[config.mk]
export PLATFORM = asap7
export DESIGN_NAME = vending_panel
export DESIGN_NICKNAME = d
export VERILOG_FILES = /design/src/rtl/vending_pkg.sv /design/src/rtl/key_debounce.sv /design/src/rtl/vending_panel.sv
export SDC_FILE = /design/constraint.sdc
export NUM_CORES = 1
export LEC_CHECK = 0
export BUFFER_PORTS_ARGS = -buffer_cell BUFx4_ASAP7_75t_R
export CAP_MARGIN = 20
export CORE_MARGIN = 1
export CORE_UTILIZATION = 55
export CORNER = BC
export CTS_BUF_LIST = BUFx4_ASAP7_75t_R BUFx8_ASAP7_75t_R
export DETAILED_ROUTE_END_ITERATION = 8
export GPL_ROUTABILITY_DRIVEN = 0
export PLACE_DENSITY_LB_ADDON = 0.12
export SYNTH_ARGS = -nofsm -noshare
export SYNTH_HDL_FRONTEND = slang
export SYNTH_SLANG_ARGS = --single-unit
[constraint.sdc]
# times in ps, capacitances in fF
create_clock -name FPGA_CLK -period 290 [get_ports FPGA_CLK]
set_input_delay 0 -clock FPGA_CLK [delete_from_list [all_inputs] [get_ports FPGA_CLK]]
set_output_delay 0 -clock FPGA_CLK [all_outputs]
set_load 1 [all_outputs]
[src/rtl/vending_pkg.sv]
`default_nettype none
// +----------------------------------------------------------------------+
// | vending_pkg                                                          |
// | 7-segment codes, converter state type and BCD sizing helper.        |
// | Rev 1.0                                                              |
// +----------------------------------------------------------------------+
package vending_pkg;

  typedef enum logic [1:0] {
    S_IDLE  = 2'd0,
    S_LOAD  = 2'd1,
    S_SHIFT = 2'd2,
    S_DONE  = 2'd3
  } conv_state_t;

  // Segment order {A,B,C,D,E,F,G}, bit 6 = A
  localparam logic [6:0] c_seg_0     = 7'b1111110;
  localparam logic [6:0] c_seg_1     = 7'b0110000;
  localparam logic [6:0] c_seg_2     = 7'b1101101;
  localparam logic [6:0] c_seg_3     = 7'b1111001;
  localparam logic [6:0] c_seg_4     = 7'b0110011;
  localparam logic [6:0] c_seg_5     = 7'b1011011;
  localparam logic [6:0] c_seg_6     = 7'b1011111;
  localparam logic [6:0] c_seg_7     = 7'b1110000;
  localparam logic [6:0] c_seg_8     = 7'b1111111;
  localparam logic [6:0] c_seg_9     = 7'b1111011;
  localparam logic [6:0] c_seg_dash  = 7'b0000001;
  localparam logic [6:0] c_seg_blank = 7'b0000000;

  function automatic logic [6:0] seg_decode(input logic [3:0] digit);
    case (digit)
      4'd0:    return c_seg_0;
      4'd1:    return c_seg_1;
      4'd2:    return c_seg_2;
      4'd3:    return c_seg_3;
      4'd4:    return c_seg_4;
      4'd5:    return c_seg_5;
      4'd6:    return c_seg_6;
      4'd7:    return c_seg_7;
      4'd8:    return c_seg_8;
      4'd9:    return c_seg_9;
      default: return c_seg_blank;
    endcase
  endfunction

  // ceil(width * log10(2)) using a fixed-point approximation of log10(2)
  function automatic int bcd_digits(input int width);
    return (width * 30103 + 99999) / 100000;
  endfunction

endpackage
`default_nettype wire

[src/rtl/key_debounce.sv]
`default_nettype none
// +----------------------------------------------------------------------+
// | key_debounce                                                         |
// | One key channel: tick-sampled integrator with rising-edge strobe.   |
// | Rev 1.0                                                              |
// +----------------------------------------------------------------------+
module key_debounce
  import vending_pkg::*;
#(
  parameter int DEBOUNCE_TICKS = 3
) (
  input  logic FPGA_CLK,
  input  logic FPGA_RSTB,
  input  logic i_tick,
  input  logic i_sample,
  output logic o_level,
  output logic o_pulse
);

  logic [3:0] r_cnt;
  logic       r_level;
  logic       r_pulse;

  always_ff @(posedge FPGA_CLK or negedge FPGA_RSTB) begin
    if (!FPGA_RSTB) begin
      r_cnt   <= '0;
      r_level <= 1'b0;
      r_pulse <= 1'b0;
    end else begin
      r_pulse <= 1'b0;
      if (i_tick) begin
        if (i_sample != r_level) begin
          if (r_cnt == 4'(DEBOUNCE_TICKS - 1)) begin
            r_cnt   <= '0;
            r_level <= ~r_level;
            // Strobe only when the level is about to become 1
            r_pulse <= ~r_level;
          end else begin
            r_cnt <= r_cnt + 1'b1;
          end
        end else begin
          r_cnt <= '0;
        end
      end
    end
  end

  assign o_level = r_level;
  assign o_pulse = r_pulse;

endmodule
`default_nettype wire

[src/rtl/vending_panel.sv]
`default_nettype none
// +----------------------------------------------------------------------+
// | vending_panel                                                        |
// | Debounced key inputs plus scanned decimal 7-segment display.        |
// | Define VENDING_PANEL_ZBLANK_EN to blank leading zero digits.        |
// | Rev 1.0                                                              |
// +----------------------------------------------------------------------+
module vending_panel
  import vending_pkg::*;
#(
  parameter int TICK_DIV       = 500000,
  parameter int N_KEYS         = 5,
  parameter int DEBOUNCE_TICKS = 3,
  parameter int N_DIGITS       = 6,
  parameter int VAL_W          = 16,
  parameter int SCAN_DIV       = 50000
) (
  input  logic                FPGA_CLK,
  input  logic                FPGA_RSTB,
  input  logic [N_KEYS-1:0]   DIP_SW,
  input  logic [VAL_W-1:0]    VALUE,
  output logic [N_KEYS-1:0]   KEY_LEVEL,
  output logic [N_KEYS-1:0]   KEY_PULSE,
  output logic [N_DIGITS-1:0] DIGIT,
  output logic [6:0]          SEG,
  output logic                SEG_DP,
  output logic                OVERFLOW
);

  localparam int NB     = bcd_digits(VAL_W);
  localparam int NBD    = (NB > N_DIGITS) ? NB : N_DIGITS;
  localparam int BCD_W  = 4 * NBD;
  localparam int TICK_W = $clog2(TICK_DIV);
  localparam int SCAN_W = $clog2(SCAN_DIV);
  localparam int IDX_W  = (N_DIGITS > 1) ? $clog2(N_DIGITS) : 1;
  localparam int SH_W   = $clog2(VAL_W);

  // Key path: the idle-high switch level is the reset value so release is quiet
  logic [N_KEYS-1:0] r_sync1, r_sync2;
  logic [TICK_W-1:0] r_tick_cnt;
  logic              w_tick;

  assign w_tick = (r_tick_cnt == TICK_W'(TICK_DIV - 1));

  always_ff @(posedge FPGA_CLK or negedge FPGA_RSTB) begin
    if (!FPGA_RSTB) begin
      r_sync1    <= '1;
      r_sync2    <= '1;
      r_tick_cnt <= '0;
    end else begin
      r_sync1    <= DIP_SW;
      r_sync2    <= r_sync1;
      r_tick_cnt <= w_tick ? '0 : r_tick_cnt + 1'b1;
    end
  end

  for (genvar k = 0; k < N_KEYS; k++) begin : g_key
    key_debounce #(.DEBOUNCE_TICKS(DEBOUNCE_TICKS)) u_key (
      .FPGA_CLK  (FPGA_CLK),
      .FPGA_RSTB (FPGA_RSTB),
      .i_tick    (w_tick),
      .i_sample  (~r_sync2[k]),
      .o_level   (KEY_LEVEL[k]),
      .o_pulse   (KEY_PULSE[k])
    );
  end

  // Double-dabble converter
  conv_state_t       r_state;
  logic [VAL_W-1:0]  r_bin;
  logic [4*NB-1:0]   r_work, w_adj;
  logic [SH_W-1:0]   r_sh_cnt;
  logic [BCD_W-1:0]  r_bcd;
  logic              r_overflow, w_overflow;

  always_comb begin
    w_adj = r_work;
    for (int d = 0; d < NB; d++)
      if (r_work[4*d +: 4] >= 4'd5) w_adj[4*d +: 4] = r_work[4*d +: 4] + 4'd3;
  end

  always_comb begin
    w_overflow = 1'b0;
    for (int d = N_DIGITS; d < NB; d++)
      if (r_work[4*d +: 4] != 4'd0) w_overflow = 1'b1;
  end

  always_ff @(posedge FPGA_CLK or negedge FPGA_RSTB) begin
    if (!FPGA_RSTB) begin
      r_state    <= S_IDLE;
      r_bin      <= '0;
      r_work     <= '0;
      r_sh_cnt   <= '0;
      r_bcd      <= '0;
      r_overflow <= 1'b0;
    end else begin
      case (r_state)
        S_IDLE: r_state <= S_LOAD;
        S_LOAD: begin
          r_bin    <= VALUE;
          r_work   <= '0;
          r_sh_cnt <= '0;
          r_state  <= S_SHIFT;
        end
        S_SHIFT: begin
          r_work   <= {w_adj[4*NB-2:0], r_bin[VAL_W-1]};
          r_bin    <= r_bin << 1;
          r_sh_cnt <= r_sh_cnt + 1'b1;
          if (r_sh_cnt == SH_W'(VAL_W - 1)) r_state <= S_DONE;
        end
        S_DONE: begin
          r_bcd      <= BCD_W'(r_work);
          r_overflow <= w_overflow;
          r_state    <= S_LOAD;
        end
        default: r_state <= S_IDLE;
      endcase
    end
  end

  // Display scan
  logic [SCAN_W-1:0]   r_scan_cnt;
  logic [IDX_W-1:0]    r_idx, w_idx_next;
  logic                w_adv;
  logic [N_DIGITS-1:0] r_digit;
  logic [6:0]          r_seg, w_seg_next;
  logic [3:0]          w_dig [N_DIGITS];
  logic [N_DIGITS-1:0] w_blank;

  assign w_adv = (r_scan_cnt == SCAN_W'(SCAN_DIV - 1));

  always_comb begin
    w_idx_next = r_idx;
    if (w_adv) w_idx_next = (r_idx == IDX_W'(N_DIGITS - 1)) ? '0 : r_idx + 1'b1;
  end

  always_comb begin
    for (int p = 0; p < N_DIGITS; p++) w_dig[p] = r_bcd[4*p +: 4];
  end

`ifdef VENDING_PANEL_ZBLANK_EN
  logic w_zero_run;
  always_comb begin
    w_blank    = '0;
    w_zero_run = 1'b1;
    for (int p = N_DIGITS - 1; p >= 1; p--) begin
      w_zero_run = w_zero_run && (w_dig[p] == 4'd0);
      w_blank[p] = w_zero_run;
    end
  end
`else
  assign w_blank = '0;
`endif

  always_comb begin
    if (r_overflow)                w_seg_next = c_seg_dash;
    else if (w_blank[w_idx_next])  w_seg_next = c_seg_blank;
    else                           w_seg_next = seg_decode(w_dig[w_idx_next]);
  end

  always_ff @(posedge FPGA_CLK or negedge FPGA_RSTB) begin
    if (!FPGA_RSTB) begin
      r_scan_cnt <= '0;
      r_idx      <= '0;
      r_digit    <= ~N_DIGITS'(1);
      r_seg      <= c_seg_0;
    end else begin
      r_scan_cnt <= w_adv ? '0 : r_scan_cnt + 1'b1;
      r_idx      <= w_idx_next;
      r_digit    <= ~(N_DIGITS'(1) << w_idx_next);
      r_seg      <= w_seg_next;
    end
  end

  assign DIGIT    = r_digit;
  assign SEG      = r_seg;
  assign SEG_DP   = 1'b0;
  assign OVERFLOW = r_overflow;

endmodule
`default_nettype wire

# == Word-level counts from Yosys, hierarchy flattened ==
# Memories as Yosys holds them, arrays and structs flattened.
# Index checks and enable logic that the tools add are counted.
# totals
n_memories,2
word_cells,133
rom_bits,120
reg_bits,153
output_inout_bits,25
in_bits,23
# op_classes
mux,44
bitwise,12
n_reduce_logical,8
n_lt_le_gt_ge,7
n_eq_ne,18
n_shift,1
add_sub_neg,14
# memory_table
name,words,word_bits,rd,rd_ports_with_merged_regs,write_ports,line_no,text
(name not given),16,7,1,0,0,vending_pkg.sv:31,case (digit)
(name not given),8,1,1,0,0,vending_panel.sv:157,else if (w_blank[w_idx_next]) w_seg_next = c_seg_blank;
# ops
operator,count
$mux 4,16
$pmux 20 s2,1
$pmux 16 s2,1
$add 4x1->4 const B,6
$eq 4x2->1 const B,5
$ge 4x3->1 const B,5
$add 19x1->19 const B,1
$eq 19x19->1 const B,1
$mux 19,1
$add 16x1->16 const B,1
$add 4x2->4 const B,4
$eq 16x16->1 const B,1
$mux 1,16
$mux 16,1
$reduce_and 3->1,5
$bmux 4 s3,1
$not 1->1,10
$mux 3,3
$pmux 4 s2,1
$mux 7,1
$not 6->6,1
$pmux 2 s3,1
$shl 1x3->6 const A,1
$ne 1x1->1,5
other kinds (14),15

# == Depth between registers and ports, before layout ==
# Gate-level depths: netlist (run 1).
# An unclocked memory read counts as a cell.
# logic_depth
word_depth,9
depth_mapped,12
mapped_depth_nobuf,9

# == Cells and area by module ==
# A second synthesis (run 1) with hierarchy kept.
# hier_totals
hier_cells,825
hier_area_um2,119.775
# modules_own_cells
mod,instances,area_each_um2,seq_area_each_um2,cells_each
vending_panel,1,93.895,46.627,630
key_debounce,5,5.176,2.274,39

# == Worst setup path after synthesis (run 1) ==
# No wires, ideal clock.
# synth_timing
path_kind,reg-to-reg
startpoint,reg r_scan_cnt[0]
endpoint,reg r_seg[3] (netlist: SEG[3])
stages_incl_launch_ff,11
period_less_slack_ps,308.3
t_required_ps,275.2
path_slack_ps,-18.3
arrival_ps,293.5
path_cell_list,DFFASRHQNx1 -> OR4x2 -> OR4x1 -> OR4x2 -> NAND2x2 -> INVx2 -> AO221x1 -> OAI22x1 -> BUFx6f -> XNOR2x2 -> OA211x2
# synth_via
elab_chain_len,8
word_cells_on_any_way,10
# synth_rtl
element,line_no,text
"start, declared",vending_panel.sv:122,logic [SCAN_W-1:0] r_scan_cnt;
"start signal, assigned",vending_panel.sv:168,r_scan_cnt <= w_adv ? '0 : r_scan_cnt + 1'b1;
$eq 16x16->1 (*),vending_panel.sv:130,assign w_adv = (r_scan_cnt == SCAN_W'(SCAN_DIV - 1));
$mux 3 (*),vending_panel.sv:134,if (w_adv) w_idx_next = (r_idx == IDX_W'(N_DIGITS - 1)) ? '0 : r_idx + 1'b1;
named net w_idx_next[0],vending_panel.sv:123,"logic [IDX_W-1:0] r_idx, w_idx_next;"
$not 3->4 (implied by the code),vending_panel.sv:158,else w_seg_next = seg_decode(w_dig[w_idx_next]);
$bmux 4 s3,vending_panel.sv:158,
$mux 4 (implied by the code) (2 in series),vending_panel.sv:158,
$mem_v2 16x7,--,
$mux 7 (*),vending_panel.sv:157,
named net w_seg_next[3],vending_panel.sv:126,"logic [6:0] r_seg, w_seg_next;"
"end signal, assigned",vending_panel.sv:166,r_seg <= c_seg_0;
"end signal, assigned",vending_panel.sv:171,r_seg <= w_seg_next;
"end, declared",vending_panel.sv:126,
# The timed path passes the listed nets; every way through them passes the cells marked *. The select of a mux whose other input is x is not followed.
# A chain may end at the register's enable or synchronous reset.

# == Final worst setup path (run 1) ==
# Ends and elaborated chain as after synthesis.

==> impl_results.md, run 1 <==
* Die outline area at 281 µm²
* TritonCTS clock tree: built
* Post-synth design cell area at 120 µm²
* Tightest Pin Transition at 227 ps
* Worst Path Required at 343 ps
* Beginning of the worst hold path: VALUE[1]
* Ys async rst share at 100%
* Class of the tightest hold or removal check: primary input to flip-flop
* Skew-Pair Late Insertion Delay at 62 ps
* Number of cells produced by synthesis at 826
* Result of the run: complete, no violations
* Via count of the first global-routing pass at 7749
* Cell at the root of the clock tree: BUFx4_ASAP7_75t_R
* Final instance count without filler cells at 1229
* Leakage power at 76.2 nW
* Final routed DRC violation total at 0
* Power consumption at 0.00192 W
* Average detailed-routed wire length per instance at 1.71 µm
* Reg-to-reg startpoint: r_scan_cnt[0]$_DFF_PN0_
* Clk buf depth at 2
* Inserted Clock Buffers at 17
* Count of standard-cell rows at 54
* Worst flop-to-flop path endpoint: SEG[3]$_DFF_PN1_
* Core area at 214 µm²
* Commonest register cell after synthesis: DFFASRHQNx1_ASAP7_75t_R
* Clock-pin slew reported for the worst setup and hold paths after clock tree synthesis at 15 ps
* Routed length on M2 at 773 µm
* Largest stage delay on the critical path at 47 ps
* Ant. Diodes at 0
* Detailed placer's ending HPWL at 1.45 mm
* Total routing usage reported by global routing at 9.38%
* DRT Wirelength at 2.10 mm
* Fraction of final layout cells sized beyond drive strength 1 at 31.7%
* Initial DRC count at 222
* H-tree depth reported by CTS at 4
* Pin count of the biggest net entering global routing at 55
* Final hold viol count at 0
* M3 wire length at 1.14 mm
* Element type at the critical path end: flip-flop
* Most frequent cell on the critical path: OR4x2_ASAP7_75t_R
* Unique cell type count in the Yosys netlist at 41
* Top Ports at 48
* Startpoint type of the worst setup path: flip-flop
* Leading cell types in the layout, fill and taps excluded: DFFASRHQNx1_ASAP7_75t_R, TIEHIx1_ASAP7_75t_R, INVx1_ASAP7_75t_R
* Power per cell area at 13400 mW/mm²
* WL M4 at 147 µm
* Worst EP arrival at 339 ps
* Endpoint with the worst hold slack: r_bin[1]$_DFFE_PN0P_
* Total instance count after detailed placement at 1116
* Number of optimization iterations in the first detailed-route pass at 4
* Congestion Overflow GR at 0
* Number of warning messages in the yosys log at 1
* Clock Skew at 6.62 ps
* Flop-to-flop setup slack at 4 ps
* Hold_ws at 3.31 ps
* Number of synthesized register bits at 153
* Starting density of the core at 55.9%
* Final critical path time including I/O delays and setup at 286 ps
* Final #Nets at 1133
* Critical-path maximum fanout at 6
* Type of the worst setup path: flip-flop to flip-flop
* Antenna viol nets, final at 0
* Clock sinks at 153
* Depth of the most critical reg-to-reg path at 10
* Synthesis-to-layout area growth at 20.2%
* I/O Buffers at 45
* Wire length of the first global-routing pass at 3.52 mm
* Post-Synthesis Mean Instance Area at 0.145 µm²
* Worst-path cell with the longest stage delay: DFFASRHQNx1_ASAP7_75t_R
* Headroom to the max-slew limit at 28.9%
* X dimension of the die at 16.8 µm
* Sequential element share of the synthesized area at 48.4%
* Y dimension of the die at 16.8 µm
* Hold Path Stages at 6
* Via count of the routed design at 8368
* Total negative slack at 0 ps
* Share of the clock period used by the worst path at 98.5%
* Via-to-Cell Ratio at 6.81
* Achievable Freq at 3500 MHz
* Maximum Capacitance Violations at 0
* Pins over their slew limit at 0
* CP Cell Sequence: OR4x2 > OR4x1 > OR4x2 > NAND2x2 > INVx2 > AO221x1 > OAI22x1 > BUFx3 > OAI21x1 > OA211x2
* Final setup vio count at 0
* Worst ir drop on vdd at 0.00573 V
worst max path at each step:
stage	start	end	slack [ps]	cells past startpoint
floorplan	r_scan_cnt[0]$_DFF_PN0_	SEG[3]$_DFF_PN1_	-16	10
global placement	r_scan_cnt[0]$_DFF_PN0_	SEG[6]$_DFF_PN1_	11	10
detailed placement	r_scan_cnt[0]$_DFF_PN0_	SEG[3]$_DFF_PN1_	9	10
CTS	r_scan_cnt[0]$_DFF_PN0_	SEG[3]$_DFF_PN1_	5	10
global route	r_scan_cnt[13]$_DFF_PN0_	SEG[3]$_DFF_PN1_	-0.3	10
finish	r_scan_cnt[0]$_DFF_PN0_	SEG[3]$_DFF_PN1_	4	10
synthesized netlist by cell type (all sizes together) (9+ instances only):
library cell | instances | area [µm²]
AND4 | 23 | 2.35
NAND2 | 62 | 5.54
INV | 113 | 4.96
XNOR2 | 22 | 3.54
AO22 | 10 | 1.31
OA211 | 22 | 2.57
AO21 | 75 | 6.58
OAI22 | 16 | 2.33
OAI21 | 21 | 2.45
AND3 | 29 | 2.54
BUF | 59 | 4.40
OR3 | 39 | 3.47
OA21 | 44 | 4.49
OR4 | 22 | 2.39
AO32 | 9 | 1.05
NOR2 | 24 | 2.10
AOI21 | 11 | 1.28
DFFASRHQN | 153 | 58.0
AND2 | 28 | 2.45
report_power, final:
part	total, W	internal (W)	switching, W	leakage [nW]
Sequential	0.000798	0.000682	0.000116	16.6
Combinational	0.000519	0.000305	0.000215	56.3
Clock	0.000607	0.000320	0.000287	3.38
flip-flops by register name, summed over array words and instances (netlist names):
name	flops
DIGIT	6
SEG	7
g_key.u_key.o_level	5
g_key.u_key.o_pulse	5
g_key.u_key.r_cnt	20
r_bcd	20
r_bin	16
r_idx	3
r_scan_cnt	16
r_sh_cnt	4
r_state	2
r_sync1	5
r_sync2	5
r_tick_cnt	19
r_work	20
per-stage QoR:
stage / cell area [µm²] / setup slack (ps) / utilization [%]
global placement: 134 / 11.0 / 62.4
detailed placement: 134 / 9.36 / 62.4
floorplan: 126 / -15.6 / -
CTS: 143 / 5.32 / 66.7
finish: 144 / 4.31 / 67.2
global route: 144 / -0.303 / 67.2
cell type report:
class                   instances  area [µm²]
fillers                      1172        70.3
multi-input cells             499        52.3
flip-flops and latches        153        58.0
well taps                     108        3.15
clock buffers                  22        3.48
clock inverters                 8       0.598
repair buffers                171        14.6
tie cells                     155        6.78
inverters                     113        4.96
worst max-delay path: cells and delay by family, from the launching register on:
family	cells	cell delay [ps]
AOI/OAI and AO/OA	4	85
buffers and inverters	2	31
DFF	1	47
and+or+nand+nor	4	113
what timing repair did:
action | in CTS | in global routing
endpoints found under the setup margin | 0 | 3
gates resized for setup | 0 | 1
hold buffers | 72 | 5
setup buffers | 0 | 6
endpoints found under the hold margin | 83 | 5
metal layers:
layer | part of all wire (%) | global-route usage, %
M2 | 37 | 21.0
M3 | 54 | 20.2
M4 | 7.0 | 2.36
M5 | 2.1 | 2.20
M6 | 0 | 0
M7 | 0 | 0
logic make-up (layout without fill, tap and decap cells):
group,Yosys count,in the layout,synth area share [%]
compound gates,221,221,20.3
flops,153,153,48.4
other cells,2,155,0.0731
simple gates,248,248,19.3
xor+xnor,30,30,4.03
buf+inv,172,314,7.82
No activity file was read; power rests on OpenSTA's default activity.
==> run 2: changes to the inputs <==
--- a/config.mk
+++ b/config.mk
@@ -5,7 +5,7 @@
 export SDC_FILE = /design/constraint.sdc
 export NUM_CORES = 1
 export LEC_CHECK = 0
-export BUFFER_PORTS_ARGS = -buffer_cell BUFx4_ASAP7_75t_R
+export BUFFER_PORTS_ARGS = -buffer_cell BUFx2_ASAP7_75t_R
 export CAP_MARGIN = 20
 export CORE_MARGIN = 1
 export CORE_UTILIZATION = 55
@@ -13,7 +13,7 @@
 export CTS_BUF_LIST = BUFx4_ASAP7_75t_R BUFx8_ASAP7_75t_R
 export DETAILED_ROUTE_END_ITERATION = 8
 export GPL_ROUTABILITY_DRIVEN = 0
-export PLACE_DENSITY_LB_ADDON = 0.12
+export PLACE_DENSITY = 0.77
 export SYNTH_ARGS = -nofsm -noshare
 export SYNTH_HDL_FRONTEND = slang
 export SYNTH_SLANG_ARGS = --single-unit
==> constraint.sdc (replaced) <==
# times in ps, capacitances in fF
create_clock -name FPGA_CLK -period 240 [get_ports FPGA_CLK]
set_input_delay 0 -clock FPGA_CLK [delete_from_list [all_inputs] [get_ports FPGA_CLK]]
set_output_delay 0 -clock FPGA_CLK [all_outputs]
set_load 1 [all_outputs]
==> impl_results.md, run 2 (synthesis results as in run 1) <==
* Ant. Diodes at 0
* First element of the critical path: r_scan_cnt[3]$_DFF_PN0_
* Core area at 214 µm²
* Placement-stage cell area at 137 µm²
* Y dimension of the die at 16.8 µm
* Startpoint type of the worst setup path: flip-flop
* Top Ports at 48
* WL M4 at 165 µm
* Clock Skew at 4.60 ps
* Pin count of the biggest net entering global routing at 42
* Class of the tightest hold or removal check: primary input to async pin
* Final hold viol count at 0
* Average detailed-routed wire length per instance at 1.63 µm
* Unrepaired setup endpoints after global routing: yes
* Count of standard-cell rows at 54
* H-tree depth reported by CTS at 4
* Result of the run: finished, violations left
* Inserted Clock Buffers at 17
* DRT Wirelength at 2.12 mm
* Total routing usage reported by global routing at 9.42%
* Worst path setup slack after routing at -34.3 ps
* Starting density of the core at 55.9%
* Fin area at 149 µm²
* Final setup vio count at 13
* Routed length on M2 at 751 µm
* Most frequent cell on the critical path: OR4x2_ASAP7_75t_R
* Clk buf depth at 2
* Worst slack, placed at -30.8 ps
* Element type at the critical path end: flip-flop
* Cell at the root of the clock tree: BUFx4_ASAP7_75t_R
* Clock-pin slew reported for the worst setup and hold paths after clock tree synthesis at 14 ps
* Via count of the first global-routing pass at 7944
* Die outline area at 281 µm²
* CP Cell Sequence: OR4x2 > OR4x1 > OR4x2 > AO21x2 > NAND2x2 > OAI22x1 > BUFx6f > OR3x2 > OA211x2
* Power per cell area at 15800 mW/mm²
* Wire length of the first global-routing pass at 3.56 mm
* Number of fill cells at 1060
* Type of the worst setup path: flip-flop to flip-flop
* Clock sinks at 153
* Number of optimization iterations in the first detailed-route pass at 4
* Hold_ws at 4.45 ps
* Detailed placer's ending HPWL at 1.46 mm
* X dimension of the die at 16.8 µm
* Worst EP arrival at 327 ps
* Synthesis-to-layout area growth at 24.5%
* M3 wire length at 1.15 mm
* Top Registers: g_key.u_key.r_cnt: 20 flops, r_bcd: 20 flops, r_work: 20 flops
* I/O Buffers at 45
* Depth of the most critical reg-to-reg path at 9
* Total negative slack at -289 ps
* Via count of the routed design at 8589
* Critical-path maximum fanout at 8
* Leading cell types in the layout, fill and taps excluded: DFFASRHQNx1_ASAP7_75t_R, TIEHIx1_ASAP7_75t_R, BUFx2_ASAP7_75t_R
* Skew-Pair Late Insertion Delay at 60 ps
* Final critical path time including I/O delays and setup at 274 ps
* Via-to-Cell Ratio at 6.63
* Leakage power at 82.5 nW
* Headroom to the max-slew limit at 67.8%
* Final #Nets at 1197
* Largest stage delay on the critical path at 43 ps
* Antenna viol nets, final at 0
* Pins over their slew limit at 0
* Final routed DRC violation total at 0
* TritonCTS clock tree: built
* Congestion Overflow GR at 0
* Initial DRC count at 238
* Achievable Freq at 3650 MHz
* Share of the clock period used by the worst path at 114%
* Flop-to-flop setup slack at -34 ps
* Violations in the final reports: negative setup slack
* Tightest Pin Transition at 103 ps
* Destination of the critical timing path: SEG[0]$_DFF_PN0_
* Final core utilization at 69.6%
* Reg-to-reg startpoint: r_scan_cnt[3]$_DFF_PN0_
* Worst flop-to-flop path endpoint: SEG[0]$_DFF_PN0_
* Worst-path cell with the longest stage delay: DFFASRHQNx1_ASAP7_75t_R
* Fraction of final layout cells sized beyond drive strength 1 at 35.6%
* Worst Path Required at 293 ps
* Maximum Capacitance Violations at 0
* Worst ir drop on vdd at 0.00608 V
run 2: where the power goes:
part	switching (W)	internal (W)	leakage [nW]	total (W)
logic	0.000266	0.000372	62.5	0.000638
registers	0.000139	0.000823	16.6	0.000963
clock network	0.000388	0.000365	3.51	0.000753
total	0.000793	0.00156	82.5	0.00235
run 2: area by class of cell:
| class | instances | area, µm² | share of cell area [%] |
|---|---|---|---|
| inverter | 113 | 4.97 | 3.33 |
| timing repair buffer | 235 | 19.2 | 12.9 |
| clock inverter | 14 | 1.39 | 0.929 |
| sequential | 153 | 58.0 | 38.9 |
| tap | 108 | 3.15 | 2.11 |
| multi-input combinational | 499 | 52.5 | 35.2 |
| clock buffer | 18 | 3.08 | 2.06 |
| tie | 155 | 6.78 | 4.55 |
run 2: per-stage QoR:
step / std cells / power (W)
after detailed placement: 1165 / 0.00158
final: 1295 / 0.00235
after global routing: 1295 / 0.00242
after global placement: 1165 / 0.00157
after floorplan: 979 / 0.00146
after CTS: 1293 / 0.00235
run 2: worst min-delay path by stage:
stage,endpoint,from,depth (start not counted)
detailed placement,r_sync1[0]$_DFF_PN1_,DIP_SW[0],1
finish,r_work[13]$_DFFE_PN0P_,FPGA_RSTB,6
global placement,r_sync1[3]$_DFF_PN1_,DIP_SW[3],1
CTS,r_bin[14]$_DFFE_PN0P_,VALUE[14],6
floorplan,DIGIT[1]$_DFF_PN1_,FPGA_RSTB,0
global route,r_work[14]$_DFFE_PN0P_,FPGA_RSTB,6
run 2: timing repair:
| action | 4_1_cts | 5_1_grt |
|---|---|---|
| setup buffers | 5 | 2 |
| endpoints found under the setup margin | 13 | 16 |
| pin swaps | 4 | 14 |
| resized for setup | 3 | 2 |
| hold endpoints to repair | 161 | 0 |
| hold buffers | 91 | 0 |
run 2: critical path: cells and delay by family (launching register included):
family / cells / cell delay [ps]
AO/OA/AOI/OAI: 3 / 68
buffers and inverters: 1 / 21
AND/OR/NAND/NOR: 5 / 134
flip-flops: 1 / 43
run 2: per-layer routing:
layer	up-vias	global-route usage, %	part of all wire (%)
M1	3357	-	-
M2	4755	20.8	36
M3	418	20.8	54
M4	59	1.86	7.8
M5	0	2.51	2.2
M6	0	0	0
M7	-	0	0
==> run 3: changes to the inputs <==
--- a/config.mk
+++ b/config.mk
@@ -13,7 +13,7 @@
 export CTS_BUF_LIST = BUFx4_ASAP7_75t_R BUFx8_ASAP7_75t_R
 export DETAILED_ROUTE_END_ITERATION = 8
 export GPL_ROUTABILITY_DRIVEN = 0
-export PLACE_DENSITY = 0.77
+export PLACE_DENSITY = 0.88
 export SYNTH_ARGS = -nofsm -noshare
 export SYNTH_HDL_FRONTEND = slang
 export SYNTH_SLANG_ARGS = --single-unit
==> impl_results.md, run 3 (synthesis results as in run 1) <==
* Most frequent cell on the critical path: OR4x2_ASAP7_75t_R
* Clock sinks at 153
* Type of the worst setup path: flip-flop to flip-flop
* Switching power of the nets at 0.000827 W
* Worst ir drop on vdd at 0.00635 V
* Tightest Pin Transition at 138 ps
* Via count of the routed design at 8845
* Number of optimization iterations in the first detailed-route pass at 4
* Fin area at 151 µm²
* Power consumption at 0.00242 W
* Ant. Diodes at 0
* Hold Path Stages at 6
* Achievable Freq at 3620 MHz
* Clk buf depth at 2
* WL M4 at 213 µm
* Via-to-Cell Ratio at 6.82
* Pin count of the biggest net entering global routing at 55
* Result of the run: finished, violations left
* DRT Wirelength at 2.28 mm
* Final #Nets at 1199
* Leading cell types in the layout, fill and taps excluded: DFFASRHQNx1_ASAP7_75t_R, TIEHIx1_ASAP7_75t_R, BUFx2_ASAP7_75t_R
* Wire length of the first global-routing pass at 3.77 mm
* Clock-pin slew reported for the worst setup and hold paths after clock tree synthesis at 17 ps
* Via count of the first global-routing pass at 8095
* Internal Power at 0.00159 W
* Pins over their slew limit at 0
* Core area at 214 µm²
* Combinational power share at 27.0%
* Unrepaired setup endpoints after global routing: yes
* Category of cells accounting for the largest share of critical-path delay: simple AND/OR/NAND/NOR gates
* Final routed DRC violation total at 0
* Switching share of total power at 34.2%
* Die outline area at 281 µm²
* Congestion Overflow GR at 0
* Average detailed-routed wire length per instance at 1.76 µm
* Final critical path time including I/O delays and setup at 276 ps
* Number of buffer and inverter stages on the critical path at 2
* Power per cell area at 16000 mW/mm²
* TritonCTS clock tree: built
* Worst slack, placed at -33.0 ps
* Y dimension of the die at 16.8 µm
* Placement-stage cell area at 137 µm²
* Element type at the critical path end: flip-flop
* Startpoint type of the worst setup path: flip-flop
* M3 wire length at 1.26 mm
* Headroom to the max-slew limit at 56.9%
* Detailed placer's ending HPWL at 1.52 mm
* Hold_ws at 2.71 ps
* Starting density of the core at 55.9%
* Final setup vio count at 12
* X dimension of the die at 16.8 µm
* Worst EP arrival at 321 ps
* Final core utilization at 70.5%
* Total routing usage reported by global routing at 10.0%
* Top Registers: g_key.u_key.r_cnt: 20 flops, r_bcd: 20 flops, r_work: 20 flops
* Top Ports at 48
* Maximum Capacitance Violations at 0
* Largest stage delay on the critical path at 44 ps
* Class of the tightest hold or removal check: primary input to flip-flop
* Cell at the root of the clock tree: BUFx4_ASAP7_75t_R
* Depth of the most critical reg-to-reg path at 10
* Violations in the final reports: negative setup slack
* I/O Buffers at 45
* Inserted Clock Buffers at 17
* Leakage power at 83.3 nW
* Routed length on M2 at 763 µm
* Initial DRC count at 324
* Fraction of final layout cells sized beyond drive strength 1 at 36.1%
* Share of total power in sequential cells at 39.8%
* Critical-path maximum fanout at 6
* Skew-Pair Late Insertion Delay at 60 ps
* Antenna viol nets, final at 0
* CP Cell Sequence: OR4x2 > OR4x1 > OR4x2 > NAND2x2 > INVx2 > AO221x1 > OAI22x1 > BUFx3 > OR2x2 > OA211x2
* Worst Path Required at 284 ps
* Worst-path cell with the longest stage delay: DFFASRHQNx1_ASAP7_75t_R
* Worst path setup slack after routing at -36.4 ps
* H-tree depth reported by CTS at 4
* Final hold viol count at 0
* Clock Power Share at 33.2%
* Synthesis-to-layout area growth at 26.1%
* Clock Skew at 4.43 ps
* Share of the clock period used by the worst path at 115%
* Count of standard-cell rows at 54
* Depth of the critical timing path with buffers and inverters included at 10
-- run 3: cell count changes in the layout (fill, tap and decap cells not counted), sizes merged --
| cell | previous run | this run |
|---|---|---|
| BUF | 253 | 256 |
| CKINVDC | 1 | 6 |
| INV | 126 | 120 |
-- run 3: timing repair --
action                                 in CTS  in global routing
endpoints found under the hold margin     174                 11
setup buffers                               7                  2
gates resized for setup                     7                  4
setup endpoints to repair                  12                 23
pin swaps                                  11                  7
hold buffers                               88                  2
-- run 3: tightest hold or removal path: cells and delay by family --
kind	cells	cell delay [ps]
compound gates	2	28
buf+inv	4	48
-- run 3: path summary, 6_finish.rpt --
| path | start | to | slack [ps] |
|---|---|---|---|
| hold / removal | VALUE[6] | r_bin[6]$_DFFE_PN0P_ | 3 |
| setup / recovery | r_scan_cnt[1]$_DFF_PN0_ | SEG[6]$_DFF_PN1_ | -36 |
| setup reg to reg | r_scan_cnt[1]$_DFF_PN0_ | SEG[6]$_DFF_PN1_ | -36 |
| max in group asynchronous | FPGA_RSTB | r_sync1[1]$_DFF_PN1_ | 133 |
| hold reg to reg | r_sync1[4]$_DFF_PN1_ | r_sync2[4]$_DFF_PN1_ | 29 |
| min in group asynchronous | FPGA_RSTB | r_scan_cnt[7]$_DFF_PN0_ | 8 |
-- run 3: power groups by stage --
stage,logic [W],registers (W),clock network [W]
floorplan,0.000552,0.000910,0
global placement,0.000589,0.000975,0
detailed placement,0.000597,0.000978,0
CTS,0.000647,0.000962,0.000806
global route,0.000684,0.000969,0.000837
finish,0.000653,0.000964,0.000805
-- run 3: layer usage --
| layer | global-route usage [%] | vias up | share of wire (%) |
|---|---|---|---|
| M2 | 22.5 | 4870 | 34 |
| M6 | 0 | 0 | 0 |
| M7 | 0 | - | 0 |
| M3 | 21.9 | 563 | 55 |
| M1 | - | 3360 | - |
| M5 | 2.30 | 0 | 1.9 |
| M4 | 2.06 | 52 | 9.4 |
-- run 3: area by class of cell --
class | instances | area (µm²)
Inverter | 113 | 4.97
Clock inverter | 13 | 2.55
Tie cell | 155 | 6.78
Timing Repair Buffer | 237 | 19.3
Fill cell | 930 | 63.2
Sequential cell | 153 | 58.0
Multi-Input combinational cell | 499 | 53.0
Clock buffer | 19 | 3.25
Tap cell | 108 | 3.15
-- run 3: through the flow --
stage | std cells | TNS (ps)
finish | 1297 | -292
global route | 1297 | -364
floorplan | 979 | -552
detailed placement | 1166 | -254
global placement | 1166 | -226
CTS | 1293 | -290
